## src/rtl/mult32x32_fsm_if.sv

```systemverilog
// rtl/mult32x32_fsm_if.sv - request/control bundle between mult32x32_fsm and its peers
interface mult32x32_fsm_if;
  logic        start;
  logic [31:0] a;
  logic [31:0] b;
  logic [1:0]  a_sel;
  logic        b_sel;
  logic [2:0]  shift_sel;
  logic        upd_prod;
  logic        clr_prod;
  logic        busy;
  logic        done;

  modport master (
    output start, a, b,
    input  a_sel, b_sel, shift_sel, upd_prod, clr_prod, busy, done
  );

  modport slave (
    input  start, a, b,
    output a_sel, b_sel, shift_sel, upd_prod, clr_prod, busy, done
  );
endinterface

```

## src/rtl/mult32x32_fsm.sv

```systemverilog
// rtl/mult32x32_fsm.sv - sequencing controller for mult32x32_arith (clear + 8 byte-by-halfword steps)
// Optional zero-operand step skipping: MULT32X32_FSM_SKIP_ZERO_EN
module mult32x32_fsm (
  input logic              clk,
  input logic              reset,
  mult32x32_fsm_if.slave   bus
);

  typedef enum logic [1:0] {
    S_IDLE  = 2'd0,
    S_CLEAR = 2'd1,
    S_MUL   = 2'd2,
    S_DONE  = 2'd3
  } state_t;

  state_t     state_q, state_d;
  logic [2:0] k_q, k_d;
  logic [7:0] active;
  logic       first_found, nxt_found;
  logic [2:0] first_k, nxt_k;

`ifdef MULT32X32_FSM_SKIP_ZERO_EN
  // A step contributes nothing when either its a byte or its b halfword is zero.
  always_comb begin
    active = '0;
    for (int i = 0; i < 8; i++) begin
      active[i] = (bus.a[8*(i%4) +: 8] != 8'd0) && (bus.b[16*(i/4) +: 16] != 16'd0);
    end
  end
`else
  assign active = 8'hFF;
`endif

  // Descending scan so the lowest qualifying index is the one that sticks.
  always_comb begin
    first_found = 1'b0;
    first_k     = 3'd0;
    nxt_found   = 1'b0;
    nxt_k       = 3'd0;
    for (int i = 7; i >= 0; i--) begin
      if (active[i]) begin
        first_found = 1'b1;
        first_k     = 3'(i);
      end
      if (active[i] && (4'(i) > {1'b0, k_q})) begin
        nxt_found = 1'b1;
        nxt_k     = 3'(i);
      end
    end
  end

  always_comb begin
    state_d = state_q;
    k_d     = k_q;
    case (state_q)
      S_IDLE: begin
        if (bus.start) begin
          state_d = S_CLEAR;
          k_d     = 3'd0;
        end
      end
      S_CLEAR: begin
        if (first_found) begin
          state_d = S_MUL;
          k_d     = first_k;
        end else begin
          state_d = S_DONE;
          k_d     = 3'd0;
        end
      end
      S_MUL: begin
        if (nxt_found) begin
          k_d = nxt_k;
        end else begin
          state_d = S_DONE;
          k_d     = 3'd0;
        end
      end
      S_DONE: begin
        state_d = S_IDLE;
        k_d     = 3'd0;
      end
      default: begin
        state_d = S_IDLE;
        k_d     = 3'd0;
      end
    endcase
  end

  always_ff @(posedge clk) begin
    if (reset) begin
      state_q <= S_IDLE;
      k_q     <= 3'd0;
    end else begin
      state_q <= state_d;
      k_q     <= k_d;
    end
  end

  // Moore outputs: selects are only non-zero while a MUL step is in flight.
  always_comb begin
    bus.a_sel     = 2'd0;
    bus.b_sel     = 1'b0;
    bus.shift_sel = 3'd0;
    bus.upd_prod  = 1'b0;
    bus.clr_prod  = 1'b0;
    bus.busy      = 1'b0;
    bus.done      = 1'b0;
    case (state_q)
      S_CLEAR: begin
        bus.clr_prod = 1'b1;
        bus.busy     = 1'b1;
      end
      S_MUL: begin
        bus.upd_prod  = 1'b1;
        bus.busy      = 1'b1;
        bus.a_sel     = k_q[1:0];
        bus.b_sel     = k_q[2];
        bus.shift_sel = {1'b0, k_q[1:0]} + {1'b0, k_q[2], 1'b0};
      end
      S_DONE: begin
        bus.done = 1'b1;
      end
      default: begin
        bus.done = 1'b0;
      end
    endcase
  end

endmodule

```

## src/flat_wrapper.sv

```systemverilog
// flat-port wrapper written by rule: the top's interface ports become plain ports
module mult32x32_fsm_flat 
  (clk, reset, bus_start, bus_a, bus_b, bus_a_sel, bus_b_sel, bus_shift_sel, bus_upd_prod, bus_clr_prod, bus_busy, bus_done);
  mult32x32_fsm_if bus_i ();
  input logic clk;
  input logic reset;
  input wire logic [$bits(bus_i.start)-1:0] bus_start;
  input wire logic [$bits(bus_i.a)-1:0] bus_a;
  input wire logic [$bits(bus_i.b)-1:0] bus_b;
  output wire logic [$bits(bus_i.a_sel)-1:0] bus_a_sel;
  output wire logic [$bits(bus_i.b_sel)-1:0] bus_b_sel;
  output wire logic [$bits(bus_i.shift_sel)-1:0] bus_shift_sel;
  output wire logic [$bits(bus_i.upd_prod)-1:0] bus_upd_prod;
  output wire logic [$bits(bus_i.clr_prod)-1:0] bus_clr_prod;
  output wire logic [$bits(bus_i.busy)-1:0] bus_busy;
  output wire logic [$bits(bus_i.done)-1:0] bus_done;
  assign bus_i.start = bus_start;
  assign bus_i.a = bus_a;
  assign bus_i.b = bus_b;
  assign bus_a_sel = bus_i.a_sel;
  assign bus_b_sel = bus_i.b_sel;
  assign bus_shift_sel = bus_i.shift_sel;
  assign bus_upd_prod = bus_i.upd_prod;
  assign bus_clr_prod = bus_i.clr_prod;
  assign bus_busy = bus_i.busy;
  assign bus_done = bus_i.done;
  mult32x32_fsm u_core (.clk(clk), .reset(reset), .bus(bus_i));
endmodule
```

## config.mk

```make
export PLATFORM = asap7
export DESIGN_NAME = mult32x32_fsm_flat
export DESIGN_NICKNAME = d
export VERILOG_FILES = /design/src/rtl/mult32x32_fsm_if.sv /design/src/rtl/mult32x32_fsm.sv /design/src/flat_wrapper.sv
export SDC_FILE = /design/constraint.sdc
export NUM_CORES = 1
export LEC_CHECK = 0
export ABC_AREA = 1
export BUFFER_PORTS_ARGS = -buffer_cell BUFx4_ASAP7_75t_R
export CORE_MARGIN = 1.2
export CORE_UTILIZATION = 31
export CORNER = WC
export CTS_BUF_LIST = BUFx8_ASAP7_75t_R
export CTS_CLUSTER_SIZE = 24
export DETAILED_ROUTE_END_ITERATION = 8
export PLACE_DENSITY = 0.95
export SLEW_MARGIN = 20
export SYNTH_ARGS = -nofsm -noshare
export SYNTH_HDL_FRONTEND = slang
export SYNTH_SLANG_ARGS = --single-unit
```

## constraint.sdc

```tcl
# times in ps, capacitances in fF
create_clock -name clk -period 485 [get_ports clk]
set_input_delay 72.75 -clock clk [delete_from_list [all_inputs] [get_ports clk]]
set_output_delay 72.75 -clock clk [all_outputs]
set_load 2 [all_outputs]
```

## asap7_excerpts/config.mk

```make
# From asap7/config.mk (excerpt)
# A value set with ?= is a default, which the design's own settings replace.
export DONT_USE_CELLS          = *x1p*_ASAP7* *xp*_ASAP7*
export DONT_USE_CELLS          += SDF* ICG*
export MIN_ROUTING_LAYER       ?= M2
export MIN_CLK_ROUTING_LAYER   ?= M4
export MAX_ROUTING_LAYER       ?= M7
```

## asap7_excerpts/tech.lef

```lef
# From asap7/lef/asap7_tech_1x_201209.lef (excerpt)
LAYER M2
  TYPE ROUTING ;
  DIRECTION HORIZONTAL ;
  WIDTH 0.018 ;
  PITCH 0.045 0.036 ;
END M2
LAYER M3
  TYPE ROUTING ;
  DIRECTION VERTICAL ;
  PITCH 0.036 ;
  WIDTH 0.018 ;
END M3
LAYER M4
  TYPE ROUTING ;
  DIRECTION HORIZONTAL ;
  PITCH 0.048 ;
  WIDTH 0.024 ;
END M4
LAYER M5
  TYPE ROUTING ;
  DIRECTION VERTICAL ;
  PITCH 0.048 ;
  WIDTH 0.024 ;
END M5
LAYER M6
  TYPE ROUTING ;
  DIRECTION HORIZONTAL ;
  PITCH 0.064 ;
  WIDTH 0.032 ;
END M6
LAYER M7
  TYPE ROUTING ;
  DIRECTION VERTICAL ;
  PITCH 0.064 ;
  WIDTH 0.032 ;
  TYPE ROUTING ;
  DIRECTION VERTICAL ;
END M7
# From asap7/lef/asap7sc7p5t_28_R_1x_220121a.lef (excerpt)
SITE asap7sc7p5t
  CLASS CORE ;
  SIZE 0.054 BY 0.270 ;
END asap7sc7p5t
```

## asap7_excerpts/setRC.tcl

```tcl
# From asap7/setRC.tcl (excerpt)
# Resistance in kohm and capacitance in fF, per um of wire. Final timing uses extracted values instead.
set_layer_rc -layer M2 -resistance 4.62311E-02 -capacitance 1.84542E-01
set_layer_rc -layer M3 -resistance 3.63251E-02 -capacitance 1.53955E-01
set_layer_rc -layer M4 -resistance 2.03083E-02 -capacitance 1.89434E-01
set_layer_rc -layer M5 -resistance 1.93005E-02 -capacitance 1.71593E-01
set_layer_rc -layer M6 -resistance 1.18619E-02 -capacitance 1.76146E-01
set_layer_rc -layer M7 -resistance 1.25311E-02 -capacitance 1.47030E-01
set_wire_rc -signal -resistance 3.23151E-02 -capacitance 1.73323E-01
set_wire_rc -clock -resistance 5.13971E-02 -capacitance 1.44549E-01
```

## asap7_excerpts/cells.lib

```liberty
/* Excerpt of the cell library that the flow read, with its values unchanged. It holds, for a
   selection of cell families, the type with the most total area after synthesis of the first run.
   Some cells of the worst setup path after synthesis of the first run are included. Some of that
   path's arcs have their delay table, in full. Where several tables fit an arc's edges, the slowest
   sets its delay; tables that set no delay on this path are left out. Further tables are examples,
   with their first few index points only. Units and nominal conditions, the same in each file, are
   given once. Other cells, attributes and tables are omitted. */
/* asap7/lib/NLDM/asap7sc7p5t_AO_RVT_SS_nldm_211120.lib.gz */
library (asap7sc7p5t_AO_RVT_SS_nldm_211120) {
  delay_model : table_lookup;
  capacitive_load_unit (1,ff);
  leakage_power_unit : "1pW";
  time_unit : "1ps";
  voltage_unit : "1V";
  nom_temperature : 100;
  nom_voltage : 0.63;
  operating_conditions (PVT_0P63V_100C) {
    process : 1;
    temperature : 100;
    voltage : 0.63;
  }
  lu_table_template (delay_template_7x7_x1) {
    variable_1 : input_net_transition;
    variable_2 : total_output_net_capacitance;
  }
  cell (AO21x1_ASAP7_75t_R) {
    area : 0.08748;
    pin (Y) {
      direction : output;
      function : "(A1 * A2) + (B)";
      timing () {
        related_pin : "B";
        timing_sense : positive_unate;
        timing_type : combinational;
        when : "(!A1 * A2)";
        cell_fall (delay_template_7x7_x1) {
          index_1 ("5, 10, 20, 40, 80, 160, 320");
          index_2 ("0.72, 1.44, 2.88, 5.76, 11.52, 23.04, 46.08");
          values ( \
            "31.2939, 35.9284, 43.8623, 58.3496, 86.4216, 142.189, 253.517", \
            "32.5565, 37.1781, 45.1118, 59.6041, 87.6796, 143.442, 254.774", \
            "34.9007, 39.5338, 47.4676, 61.9615, 90.0488, 145.816, 257.153", \
            "39.6074, 44.2429, 52.202, 66.7101, 94.7986, 150.574, 261.908", \
            "46.4002, 51.3717, 59.6695, 74.382, 102.516, 158.295, 269.628", \
            "56.1711, 61.4026, 69.9784, 84.9869, 113.421, 169.265, 280.581", \
            "69.7435, 75.4813, 84.6152, 100.108, 128.731, 184.926, 296.471" \
          );
        }
      }
    }
    pin (A1) {
      direction : input;
      capacitance : 0.514506;
      rise_capacitance : 0.514506;
      fall_capacitance : 0.50706;
    }
    pin (A2) {
      direction : input;
      capacitance : 0.528252;
      rise_capacitance : 0.528014;
      fall_capacitance : 0.528252;
    }
    pin (B) {
      direction : input;
      capacitance : 0.529141;
      rise_capacitance : 0.525341;
      fall_capacitance : 0.529141;
    }
  }
}
/* asap7/lib/NLDM/asap7sc7p5t_INVBUF_RVT_SS_nldm_220122.lib.gz */
library (asap7sc7p5t_INVBUF_RVT_SS_nldm_211120) {
  cell (BUFx12f_ASAP7_75t_R) {
    area : 0.26244;
    leakage_power () {
      value : 11315.4;
    }
    pin (Y) {
      direction : output;
      function : "A";
    }
    pin (A) {
      direction : input;
      capacitance : 2.17579;
      rise_capacitance : 2.17579;
      fall_capacitance : 2.17482;
    }
  }
}
/* asap7/lib/NLDM/asap7sc7p5t_SEQ_RVT_SS_nldm_220123.lib */
library (asap7sc7p5t_SEQ_RVT_SS_nldm_220123) {
  lu_table_template (delay_template_7x7) {
    variable_1 : input_net_transition;
    variable_2 : total_output_net_capacitance;
  }
  power_lut_template (passive_power_template_7x1) {
    variable_1 : input_transition_time;
  }
  cell (DFFHQNx1_ASAP7_75t_R) {
    area : 0.2916;
    leakage_power () {
      value : 3148.24;
    }
    pin (QN) {
      direction : output;
      function : "IQN";
      timing () {
        related_pin : "CLK";
        timing_sense : non_unate;
        timing_type : rising_edge;
        cell_fall (delay_template_7x7) {
          index_1 ("5, 10, 20, 40, 80, 160, 320");
          index_2 ("0.72, 1.44, 2.88, 5.76, 11.52, 23.04, 46.08");
          values ( \
            "68.9433, 77.2515, 90.3294, 109.369, 140.568, 197.644, 309.42", \
            "70.7562, 79.0601, 92.1511, 111.196, 142.39, 199.458, 311.233", \
            "74.375, 82.6789, 95.7604, 114.813, 145.952, 203.077, 314.854", \
            "81.2066, 89.5065, 102.591, 121.647, 152.842, 209.916, 321.694", \
            "91.8459, 100.137, 113.216, 132.27, 163.476, 220.554, 332.333", \
            "106.723, 115.02, 128.135, 147.19, 178.431, 235.508, 347.295", \
            "127.73, 135.986, 149.019, 168.13, 199.333, 256.593, 368.331" \
          );
        }
      }
    }
    pin (CLK) {
      direction : input;
      capacitance : 0.446638;
      rise_capacitance : 0.446567;
      fall_capacitance : 0.446638;
      internal_power () {
        when : "(!D * !QN)";
        fall_power (passive_power_template_7x1) {
          index_1 ("5, 10");
          values ( \
            "0.451302, 0.449199" \
          );
        }
      }
    }
    pin (D) {
      direction : input;
      capacitance : 0.524726;
      rise_capacitance : 0.524726;
      fall_capacitance : 0.518657;
    }
    ff (IQN,IQNN) {
      clocked_on : "CLK";
      next_state : "!D";
    }
  }
}
/* asap7/lib/NLDM/asap7sc7p5t_SIMPLE_RVT_SS_nldm_211120.lib.gz */
library (asap7sc7p5t_SIMPLE_RVT_SS_nldm_211120) {
  lu_table_template (delay_template_7x7_x1) {
    variable_1 : input_net_transition;
    variable_2 : total_output_net_capacitance;
  }
  cell (AND2x4_ASAP7_75t_R) {
    area : 0.1458;
    pin (Y) {
      direction : output;
      function : "(A * B)";
      timing () {
        related_pin : "B";
        timing_sense : positive_unate;
        timing_type : combinational;
        cell_rise (delay_template_7x7_x1) {
          index_1 ("5, 10, 20, 40, 80, 160, 320");
          index_2 ("2.88, 5.76, 11.52, 23.04, 46.08, 92.16, 184.32");
          values ( \
            "26.8267, 32.4582, 42.4142, 61.3211, 98.4375, 172.419, 320.212", \
            "28.371, 33.9928, 43.9533, 62.8167, 99.9406, 173.908, 321.657", \
            "31.7077, 37.3114, 47.2811, 66.1384, 103.271, 177.245, 324.986", \
            "37.8685, 43.4613, 53.421, 72.3077, 109.435, 183.454, 331.225", \
            "46.6679, 52.425, 62.5623, 81.5753, 118.725, 192.673, 340.453", \
            "58.7975, 64.7971, 75.0238, 94.0764, 131.304, 205.325, 353.032", \
            "74.5627, 81.2622, 91.7229, 110.684, 147.715, 221.954, 369.944" \
          );
        }
      }
    }
    pin (A) {
      direction : input;
      capacitance : 0.952813;
      rise_capacitance : 0.952813;
      fall_capacitance : 0.933266;
    }
    pin (B) {
      direction : input;
      capacitance : 0.914873;
      rise_capacitance : 0.914334;
      fall_capacitance : 0.914873;
    }
  }
  cell (NAND2x1_ASAP7_75t_R) {
    area : 0.08748;
    leakage_power () {
      value : 1019.9;
    }
    pin (Y) {
      direction : output;
      function : "(!A) + (!B)";
    }
    pin (A) {
      direction : input;
      capacitance : 0.924899;
      rise_capacitance : 0.924899;
      fall_capacitance : 0.89242;
    }
    pin (B) {
      direction : input;
      capacitance : 0.924444;
      rise_capacitance : 0.924352;
      fall_capacitance : 0.924444;
    }
  }
  cell (NOR2x1_ASAP7_75t_R) {
    area : 0.08748;
    leakage_power () {
      value : 1352.53;
    }
    pin (Y) {
      direction : output;
      function : "(!A * !B)";
    }
    pin (A) {
      direction : input;
      capacitance : 0.940205;
      rise_capacitance : 0.913092;
      fall_capacitance : 0.940205;
    }
    pin (B) {
      direction : input;
      capacitance : 0.955654;
      rise_capacitance : 0.955654;
      fall_capacitance : 0.953931;
    }
  }
}
```

; ---- Yosys cells after proc, flatten, opt, wreduce, memory -nomap -nowiden
; Index checks and enable logic that the tools add are counted.
[op_classes]
add_sub_neg = 1
magnitude_cmp = 7
eq_ne = 5
n_mux = 27
n_reduce_logical = 4
[op_table]
columns = operator, n
row1 = 3-bit 2-to-1 mux, 10
row2 = 3-bit greater-than comparator (first input constant), 4
row3 = 1-bit 2-to-1 mux, 12
row4 = 3-bit case mux with 3 select lines, 1
row5 = 2-bit case mux with 4 select lines, 1
row6 = 2-bit by 3-bit greater-than comparator with 1-bit output (first input constant), 2
row7 = 2-bit 2-to-1 mux, 3
row8 = 2-bit equality test (second input constant), 2
row9 = 2-bit != test (second input constant), 2
row10 = 2-bit OR reduction, 2
row11 = 2-bit by 2-bit adder with 3-bit output, 1
row12 = 1-bit by 3-bit greater-than comparator with 1-bit output (first input constant), 1
row13 = 2-bit by 1-bit equality test with 1-bit output (second input constant), 1
row14 = 2-bit logical NOT, 1
row15 = 2-bit AND reduction, 1
[word_totals]
register_bits = 5
input_bits = 67
output_inout_bits = 10
word_cells = 46

; ---- Logic depth before layout (Yosys ltp)
; Gate-level depths: netlist of the first run.
[logic_depth]
ltp_word = 10
mapped_depth = 6
ltp_nobuf = 5

; ---- Least setup slack after synthesis of the first run
; Ideal clock, no wire load.
[synth_path]
path_type = register to output
start = register u_core.state_q[1]
end = output bus_shift_sel[1]
arrival_time_ps = 252.9
t_required_ps = 412.2
path_slack_ps = 159.4
stages_incl_launch_ff = 7
path_buffers = 1
path_cell_list = DFFHQNx1 -> INVx2 -> AND2x4 -> BUFx12f -> INVx2 -> AO21x1 -> NOR2x1
[synth_between]
elab_chain_cells = 2
[synth_rtl]
columns = element, line_no
row1 = start: declaration, mult32x32_fsm.sv:16  ; state_t state_q, state_d;
row2 = start signal: assignment, mult32x32_fsm.sv:95  ; state_q <= state_d;
row3 = 2-bit equality test, mult32x32_fsm.sv:109  ; case (state_q)
row4 = 3-bit 2-to-1 mux, mult32x32_fsm.sv:109
row5 = end: declaration, flat_wrapper.sv:12  ; output wire logic [$bits(bus_i.shift_sel)-1:0] bus_shift_sel;
; No other way between the ends.

; ---- Worst setup path in the final report of the first run
[layout_path]
start = register u_core.state_q[0]
end = output bus_shift_sel[1]
; Same word-level chain as after synthesis.

; ---- The excerpt's cells in the synthesized netlist of the first run
[synth_cell_usage]
columns = cell_type, n, total_area_um2
row1 = DFFHQNx1, 5, 1.458
row2 = BUFx12f, 2, 0.525
row3 = NOR2x1, 6, 0.525
row4 = NAND2x1, 5, 0.437
row5 = AND2x4, 2, 0.292
row6 = AO21x1, 1, 0.087
row7 = types not in the excerpt (13), 22, 2.231
row8 = all cells, 43, 5.555

; ---- Worst setup path after synthesis of the first run, arc by arc
; Ideal clock, no wire load.
[synth_launch]
path_type = register to output
launch_clock_arrival_ps = 0.0
[synth_path_arcs]
columns = cell_type, pins, edge_in_out, in_slew_ps, fanout, output_load_fF, arc_delay_ps, t_out_ps
row1 = DFFHQNx1, CLK to QN, rise to fall, 0.0, 3, 3.13, 90.1, 90.1
row2 = INVx2, A to Y, fall to rise, 57.3, 3, 2.42, 27.2, 117.4
row3 = AND2x4, B to Y, rise to rise, 32.4, 1, 2.18, 34.1, 151.5
row4 = BUFx12f, A to Y, rise to rise, 16.1, 8, 8.37, 26.8, 178.4
row5 = INVx2, A to Y, rise to fall, 17.2, 3, 2.44, 14.5, 192.9
row6 = AO21x1, B to Y, fall to fall, 15.7, 1, 0.95, 35.4, 228.3
row7 = NOR2x1, B to Y, fall to rise, 19.0, 1, 2.00, 24.6, 252.9
[synth_capture]
arrival_time_ps = 252.9
t_required_ps = 412.2
path_slack_ps = 159.4

==> summary.txt, run 1 <==
Overall Global Routing Usage = 2.74%
largest net degree at the start of global routing = 9
Cell Rows = 15
CTS resizes = 0
pin slew with the least headroom to its limit = 101 ps
number of max-cap violations = 0
WL final = 83 µm
Initial Utilization = 33.0%
CTS Hold Bufs = 0
die area = 44.0 µm²
root buf cell = BUFx8
Relative slew margins = 68.4%
via count = 351
DRT antenna net count = 0
Worst path slowest cell = DFFHQNx1
PortBufs = 12
Max clock buf depth = 2
fillers = 92
Post-synth ARST share = 0%
Power Density = 5820 nW/µm²
die height = 6.63 µm
CP max FO = 8
Final Hold Vio Count = 0
leakage power total = 111 nW
fin crit share = 85.8%
Yosys cell types = 19
cells along the critical path = AND2x4 -> INVx2 -> AO21x1 -> NOR2x1 -> BUFx4
layout cell share with drive strength beyond 1 = 44.4%
top cells by count, synth = NOR2x1 (6), DFFHQNx1 (5), NAND2x1 (5), INVx1 (4), AOI21x1 (3)
Mapped Avg Cell Area = 0.129 µm²
endpoints failing setup = 0
Peak supply drop = 1.07 mV
DR vias/cell = 4.18
GP Congestion = 0.450
CP bufs+invs = 2
global route overflow = 0
worst hold-check path type = input pin to flip-flop
number of buffers created by CTS = 3
Yosys top cell area share = 26.2%
CTS tree = done
# Post-CTS Setup Buffers = 0
CP delay by family, top = flip-flops
synthesis-to-layout area growth = 33.3%
Worst-path clk slew = 14 ps
CTS H-tree depth = 1
Die Wd = 6.63 µm
Ys Warns = 1
unrepaired setup endpoints after global routing = no
hpwl dp = 69.3 µm
WL M2 = 35 µm
max-slew violations = 0
diode count = 0
vias in the first global route = 342
First-pass DRT Iterations = 2
Worst-Skew Late Latency = 58 ps
CP Capture Type = output port
FF+latch count, synth = 5
sequential element share of the synthesized area = 26.2%
DRC Markers = 0
DR iter-0 viols = 7
M3 WL = 26 µm
CP required = 412 ps
Routed WL per cell = 0.988 µm
Top FF cell, synth = DFFHQNx1
WP data arrival = 343 ps
area leader, netlist = DFFHQNx1
mapped cell area = 5.56 µm²
cells after synthesis = 43
Final Critical Period = 416 ps
routed wl M4 = 17 µm
status = finished clean
core area = 16.8 µm²
io pins = 77
critical setup path kind = flip-flop to output port
Critical Path Start Type = flip-flop
max frequency = 2.40 GHz
TNS Setup = 0 ps
Final Skew = 0.822 ps
first-pass GRT wire length = 137 µm
Sink Count = 5
worst hold margin = 42.1 ps
nets = 122
top-count cell post-synth = NOR2x1
max incr delay on CP = 113 ps
synth top area cells = DFFHQNx1 (26%), BUFx12f (9.4%), NOR2x1 (9.4%)
syn_nets = 110
-- per-stage QoR --
stage | util (%) | area [µm²] | total power [mW] | std cells | worst slack (ps)
after floorplan | - | 5.55 | 0.0237 | 43 | 159
after global placement | 40.6 | 6.84 | 0.0223 | 80 | 135
after detailed placement | 40.6 | 6.84 | 0.0223 | 80 | 131
after CTS | 44.0 | 7.41 | 0.0434 | 84 | 67.4
after global routing | 44.0 | 7.41 | 0.0446 | 84 | 57.6
final | 44.0 | 7.41 | 0.0431 | 84 | 69.0
-- sequential cells by signal, summed over array words and instances (netlist names) --
name            cells
u_core.k_q          3
u_core.state_q      2
-- layout make-up --
class,instances,area [µm²],share of cell area (%)
Clock buffer,3,0.525,7.09
Inverter,6,0.292,3.94
Multi-Input combinational cell,27,2.99,40.4
Timing Repair Buffer,12,1.22,16.5
Tap cell,30,0.875,11.8
Clock inverter,1,0.0437,0.591
Sequential cell,5,1.46,19.7
-- per-layer routing --
metal  vias to the layer above  global-route usage (%)  share of wire, %
M7                           -                       0                 0
M6                           0                       0                 0
M5                           0                    2.42               4.8
M4                           6                    2.64                20
M3                          20                    3.38                31
M2                         176                    5.59                42
M1                         149                       -                 -
-- logic make-up after synthesis --
logic type	Yosys count	share of synthesized area, %
buffers and inverters	11	19.9
DFF	5	26.2
AOI/OAI and AO/OA	6	13.1
xor gates and xnor gates	1	2.89
and+or+nand+nor	20	37.8
-- power by group --
part           leakage (nW)  total (mW)  internal (mW)  switching, mW
sequential             13.2      0.0124         0.0110        0.00136
clock                  10.3      0.0211         0.0166        0.00447
combinational          87.2     0.00964        0.00506        0.00449
total                   111      0.0431         0.0327         0.0103
-- placed cells by master (no fill, tap or decap) --
cell type  Yosys  layout
AOI211x1       1       1
OR2x2          2       2
AND2x2         1       1
INVx2          2       2
OR2x6          1       1
AO21x1         1       1
INVx1          4       5
NAND3x1        2       2
BUFx4          0      12
AOI21x1        3       3
OAI21x1        1       1
NAND2x1        5       5
AND2x4         2       2
NOR2x1         6       6
AND3x1         1       1
BUFx8          0       3
DFFHQNx1       5       5
XOR2x2         1       1
-- final timing paths --
| kind | depth (start not counted) | slack (ps) | end | startpoint |
|---|---|---|---|---|
| hold reg to reg | 2 | 123 | u_core.k_q[0]$_SDFFE_PP0P_ | u_core.k_q[0]$_SDFFE_PP0P_ |
| hold / removal | 2 | 42 | u_core.k_q[0]$_SDFFE_PP0P_ | reset |
| setup / recovery | 5 | 69 | bus_shift_sel[1] | u_core.state_q[0]$_SDFFE_PP0P_ |
| setup reg to reg | 4 | 232 | u_core.k_q[2]$_SDFFE_PP0P_ | u_core.k_q[1]$_SDFFE_PP0P_ |
(Power assumes the default switching activity.)
==> run 2, diff against run 1 <==
Settings changed: PLACE_DENSITY 0.95 to 0.84, SKIP_LAST_GASP set to 1.
==> run 2 against run 1 <==
  * Via count rose by 0.85%
  * Setup slack improved by 0.83 ps
  * Non-clock buffer count did not move
  * Sequential power barely moved
  * Combinational power rose by 0.8%
  * Maximum frequency rose by 0.20%
  * Utilization did not move
  * Wire length rose by 2.4%
  * Total power fell by 0.19%
  * Critical path type unchanged
  * Highest routed layer unchanged
==> summary.txt, run 2 (synthesis results as in run 1) <==
status = finished clean
Peak supply drop = 1.16 mV
CTS resizes = 0
synthesis-to-layout area growth = 33.3%
diode count = 0
Flop pwr share = 28.8%
leakage power total = 111 nW
routing usage on M4 = 3.13%
Sw Pwr = 10.2 µW
Largest register FFs = 3
# Post-CTS Setup Buffers = 0
critical setup path kind = flip-flop to output port
die area = 44.0 µm²
M3 Use GR = 4.50%
Reg2Reg Setup Slack = 229 ps
worst hold-check path type = input pin to flip-flop
io pins = 77
root buf cell = BUFx8
M2 Resource Use GR = 4.65%
die height = 6.63 µm
PortBufs = 12
max frequency = 2.41 GHz
global route overflow = 0
Final Skew = 0.782 ps
nets = 122
clock power share = 48.6%
CP Capture Type = output port
fin worst setup slack = 69.9 ps
DRC Markers = 0
layout cell share with drive strength beyond 1 = 44.4%
CP required = 412 ps
Top Registers = u_core.k_q x3, u_core.state_q x2
first-pass GRT wire length = 141 µm
Final Hold Vio Count = 0
max-slew violations = 0
most flop-heavy register = u_core.k_q
CTS H-tree depth = 1
pin slew with the least headroom to its limit = 99.5 ps
Critical Path Start Type = flip-flop
commonest non-fill, non-tap cell in the layout = BUFx4
Sink Count = 5
DR vias/cell = 4.21
Setup WS pre-CTS = 131 ps
Final Critical Period = 415 ps
WP data arrival = 342 ps
combinational group share of total power = 22.6%
Worst-path clk slew = 14 ps
via count = 354
CTS Hold Bufs = 0
Cell Rows = 15
hpwl dp = 73.9 µm
largest net degree at the start of global routing = 9
CTS tree = done
TNS Setup = 0 ps
Routed WL per cell = 1.01 µm
most frequent cells in the layout = BUFx4 (12), NOR2x1 (6), INVx1 (5), NAND2x1 (5), DFFHQNx1 (5)
DRT antenna net count = 0
P_int = 32.7 µW
First-pass DRT Iterations = 2
Worst-Skew Late Latency = 58 ps
switching fraction of total power = 23.8%
vias in the first global route = 345
number of buffers created by CTS = 3
Relative slew margins = 68.9%
DR iter-0 viols = 4
Initial Utilization = 33.0%
Die Wd = 6.63 µm
number of max-cap violations = 0
fin crit share = 85.6%
Overall Global Routing Usage = 2.87%
Power Density = 5810 nW/µm²
core area = 16.8 µm²
unrepaired setup endpoints after global routing = no
Max clock buf depth = 2
grt peak-use layer = M2
GP Congestion = 0.485
WL final = 85 µm
endpoints failing setup = 0
CP max FO = 8
## run 2: cell counts in the layout (fill, tap and decap cells not counted)
No cell type changed its count.
## run 2: power groups by stage
stage	registers (mW)	logic (mW)	clock network (mW)
CTS	0.0124	0.00983	0.0212
finish	0.0124	0.00972	0.0209
detailed placement	0.0126	0.00977	0
global route	0.0125	0.0102	0.0217
floorplan	0.0120	0.0117	0
global placement	0.0126	0.00967	0
## run 2: cell type report
class	instances	area, µm²
sequential	5	1.46
fill	101	9.43
clock buffer	3	0.525
multi-input combinational	27	2.99
clock inverter	1	0.0437
tap	30	0.875
timing repair buffer	12	1.22
inverter	6	0.292
## run 2: critical path, stage by stage (launching register included)
cell      delay (ps)
DFFHQNx1         112
AND2x4            61
INVx2             21
AO21x1            29
NOR2x1            16
BUFx4             45
## run 2: stage by stage
stage | power (mW) | hold slack (ps) | area, µm² | instances | util [%]
4_1_cts | 0.0434 | 41.7 | 7.41 | 84 | 44.0
6_report | 0.0430 | 41.5 | 7.41 | 84 | 44.0
3_5_place_dp | 0.0224 | 104 | 6.84 | 80 | 40.6
2_1_floorplan | 0.0237 | 64.1 | 5.55 | 43 | -
3_3_place_gp | 0.0223 | 104 | 6.84 | 80 | 40.6
5_1_grt | 0.0444 | 42.5 | 7.41 | 84 | 44.0
## run 2: routing by layer
metal | share of wire, % | wire, µm
M2 | 39 | 33
M3 | 35 | 30
M4 | 20 | 17
M5 | 4.7 | 4
M6 | 0 | 0
M7 | 0 | 0
## run 2: final timing paths
path | from | end | cells after the start
hold / removal | reset | u_core.k_q[1]$_SDFFE_PP0P_ | 2
setup reg to reg | u_core.k_q[1]$_SDFFE_PP0P_ | u_core.k_q[2]$_SDFFE_PP0P_ | 4
hold reg to reg | u_core.k_q[0]$_SDFFE_PP0P_ | u_core.k_q[0]$_SDFFE_PP0P_ | 2
setup / recovery | u_core.state_q[0]$_SDFFE_PP0P_ | bus_shift_sel[1] | 5
==> run 3, diff against run 2 <==
Settings changed: ABC_CLOCK_PERIOD_IN_PS set to 485, PLACE_DENSITY 0.84 to 0.87.
==> run 3 against run 2 <==
  * Clock skew barely moved
  * Total power increased by 0.15%
  * Critical path depth did not move
  * Cell count stayed put
  * Sequential power about the same
  * Via count is 5.6% lower
  * Utilization is the same
  * Sequential cell count is the same
  * Clock power hardly changed
  * Critical path type unchanged
  * Largest cell class unchanged
==> summary.txt, run 3 (synthesis results as in run 1) <==
Top Registers = u_core.k_q x3, u_core.state_q x2
number of buffers created by CTS = 3
Critical Path Start Type = flip-flop
first-pass GRT wire length = 140 µm
TNS Setup = 0 ps
Final Hold Vio Count = 0
Initial Utilization = 33.0%
vias in the first global route = 325
First-pass DRT Iterations = 2
CTS tree = done
WL M2 = 30 µm
root buf cell = BUFx8
CTS H-tree depth = 1
die area = 44.0 µm²
CP Capture Type = output port
Final Skew = 0.751 ps
nets = 122
Sequential Area = 1.46 µm²
DRC Markers = 0
critical setup path kind = flip-flop to output port
largest net degree at the start of global routing = 9
die height = 6.63 µm
Worst-path clk slew = 14 ps
WP data arrival = 343 ps
most frequent cells in the layout = BUFx4 (12), NOR2x1 (6), INVx1 (5), NAND2x1 (5), DFFHQNx1 (5)
CTS resizes = 0
via count = 334
diode count = 0
Peak supply drop = 1.07 mV
io pins = 77
layout cell share with drive strength beyond 1 = 44.4%
unrepaired setup endpoints after global routing = no
CP max FO = 8
worst hold start = reset
leakage power total = 111 nW
M3 WL = 28 µm
Layout Utilization = 44.0%
max frequency = 2.41 GHz
global route overflow = 0
number of max-cap violations = 0
DRT antenna net count = 0
Die Wd = 6.63 µm
Routed WL per cell = 0.976 µm
Largest register FFs = 3
Critical Path Source = u_core.state_q[0]$_SDFFE_PP0P_
DR vias/cell = 3.98
fin crit share = 85.7%
worst r2r src = u_core.k_q[1]$_SDFFE_PP0P_
Cell Rows = 15
max-slew violations = 0
Overall Global Routing Usage = 2.85%
Power Density = 5820 nW/µm²
Max clock buf depth = 2
Final Critical Period = 416 ps
area of the multi-input gates = 2.99 µm²
CTS Hold Bufs = 0
fin worst setup slack = 69.5 ps
commonest non-fill, non-tap cell in the layout = BUFx4
GP Congestion = 0.450
CP required = 412 ps
fillers = 102
WL final = 82 µm
hpwl dp = 70.9 µm
Sink Count = 5
endpoints failing setup = 0
core area = 16.8 µm²
Worst-Skew Late Latency = 58 ps
# Post-CTS Setup Buffers = 0
DR iter-0 viols = 5
status = finished clean
most flop-heavy register = u_core.k_q
pin slew with the least headroom to its limit = 100 ps
synthesis-to-layout area growth = 33.3%
Relative slew margins = 68.7%
worst hold-check path type = input pin to flip-flop
Setup WS pre-CTS = 131 ps
total power = 43.1 µW
routed wl M4 = 19 µm
PortBufs = 12
==> run 3: cell counts in the layout (fill, tap and decap cells not counted) <==
Identical to the previous run, type by type.
==> run 3: area by class of cell <==
| cell class | count | share of cell area (%) |
|---|---|---|
| clock buffer | 3 | 7.09 |
| clock inverter | 1 | 0.591 |
| inverter | 6 | 3.94 |
| multi-input combinational | 27 | 40.4 |
| sequential | 5 | 19.7 |
| tap | 30 | 11.8 |
| timing repair buffer | 12 | 16.5 |
==> run 3: per-layer routing <==
metal / GRT usage [%] / vias up / share of wire (%)
M1: - / 149 / -
M2: 5.42 / 164 / 37
M3: 3.68 / 16 / 34
M4: 2.84 / 5 / 23
M5: 2.72 / 0 / 4.9
M6: 0 / 0 / 0
M7: 0 / - / 0
==> run 3: critical path, stage by stage (launching register included) <==
cell      delay (ps)
DFFHQNx1         113
AND2x4            61
INVx2             22
AO21x1            29
NOR2x1            15
BUFx4             45
==> run 3: where the power goes <==
group | leakage (nW) | internal [mW] | switching [mW]
clock | 10.3 | 0.0166 | 0.00440
combinational | 87.2 | 0.00506 | 0.00456
sequential | 13.2 | 0.0110 | 0.00134
total | 111 | 0.0327 | 0.0103
==> run 3: final timing paths <==
| kind | to | slack [ps] | cells after the start |
|---|---|---|---|
| setup / recovery | bus_shift_sel[1] | 69 | 5 |
| hold / removal | u_core.k_q[1]$_SDFFE_PP0P_ | 42 | 2 |
| setup reg to reg | u_core.k_q[2]$_SDFFE_PP0P_ | 229 | 4 |
| hold reg to reg | u_core.k_q[0]$_SDFFE_PP0P_ | 121 | 2 |
==> run 3: metrics by stage <==
step           cells  instance area, µm²  hold slack, ps
2_1_floorplan     43                5.55            64.1
3_3_place_gp      80                6.84             104
3_5_place_dp      80                6.84             104
4_1_cts           84                7.41            41.9
5_1_grt           84                7.41            43.1
6_report          84                7.41            42.1
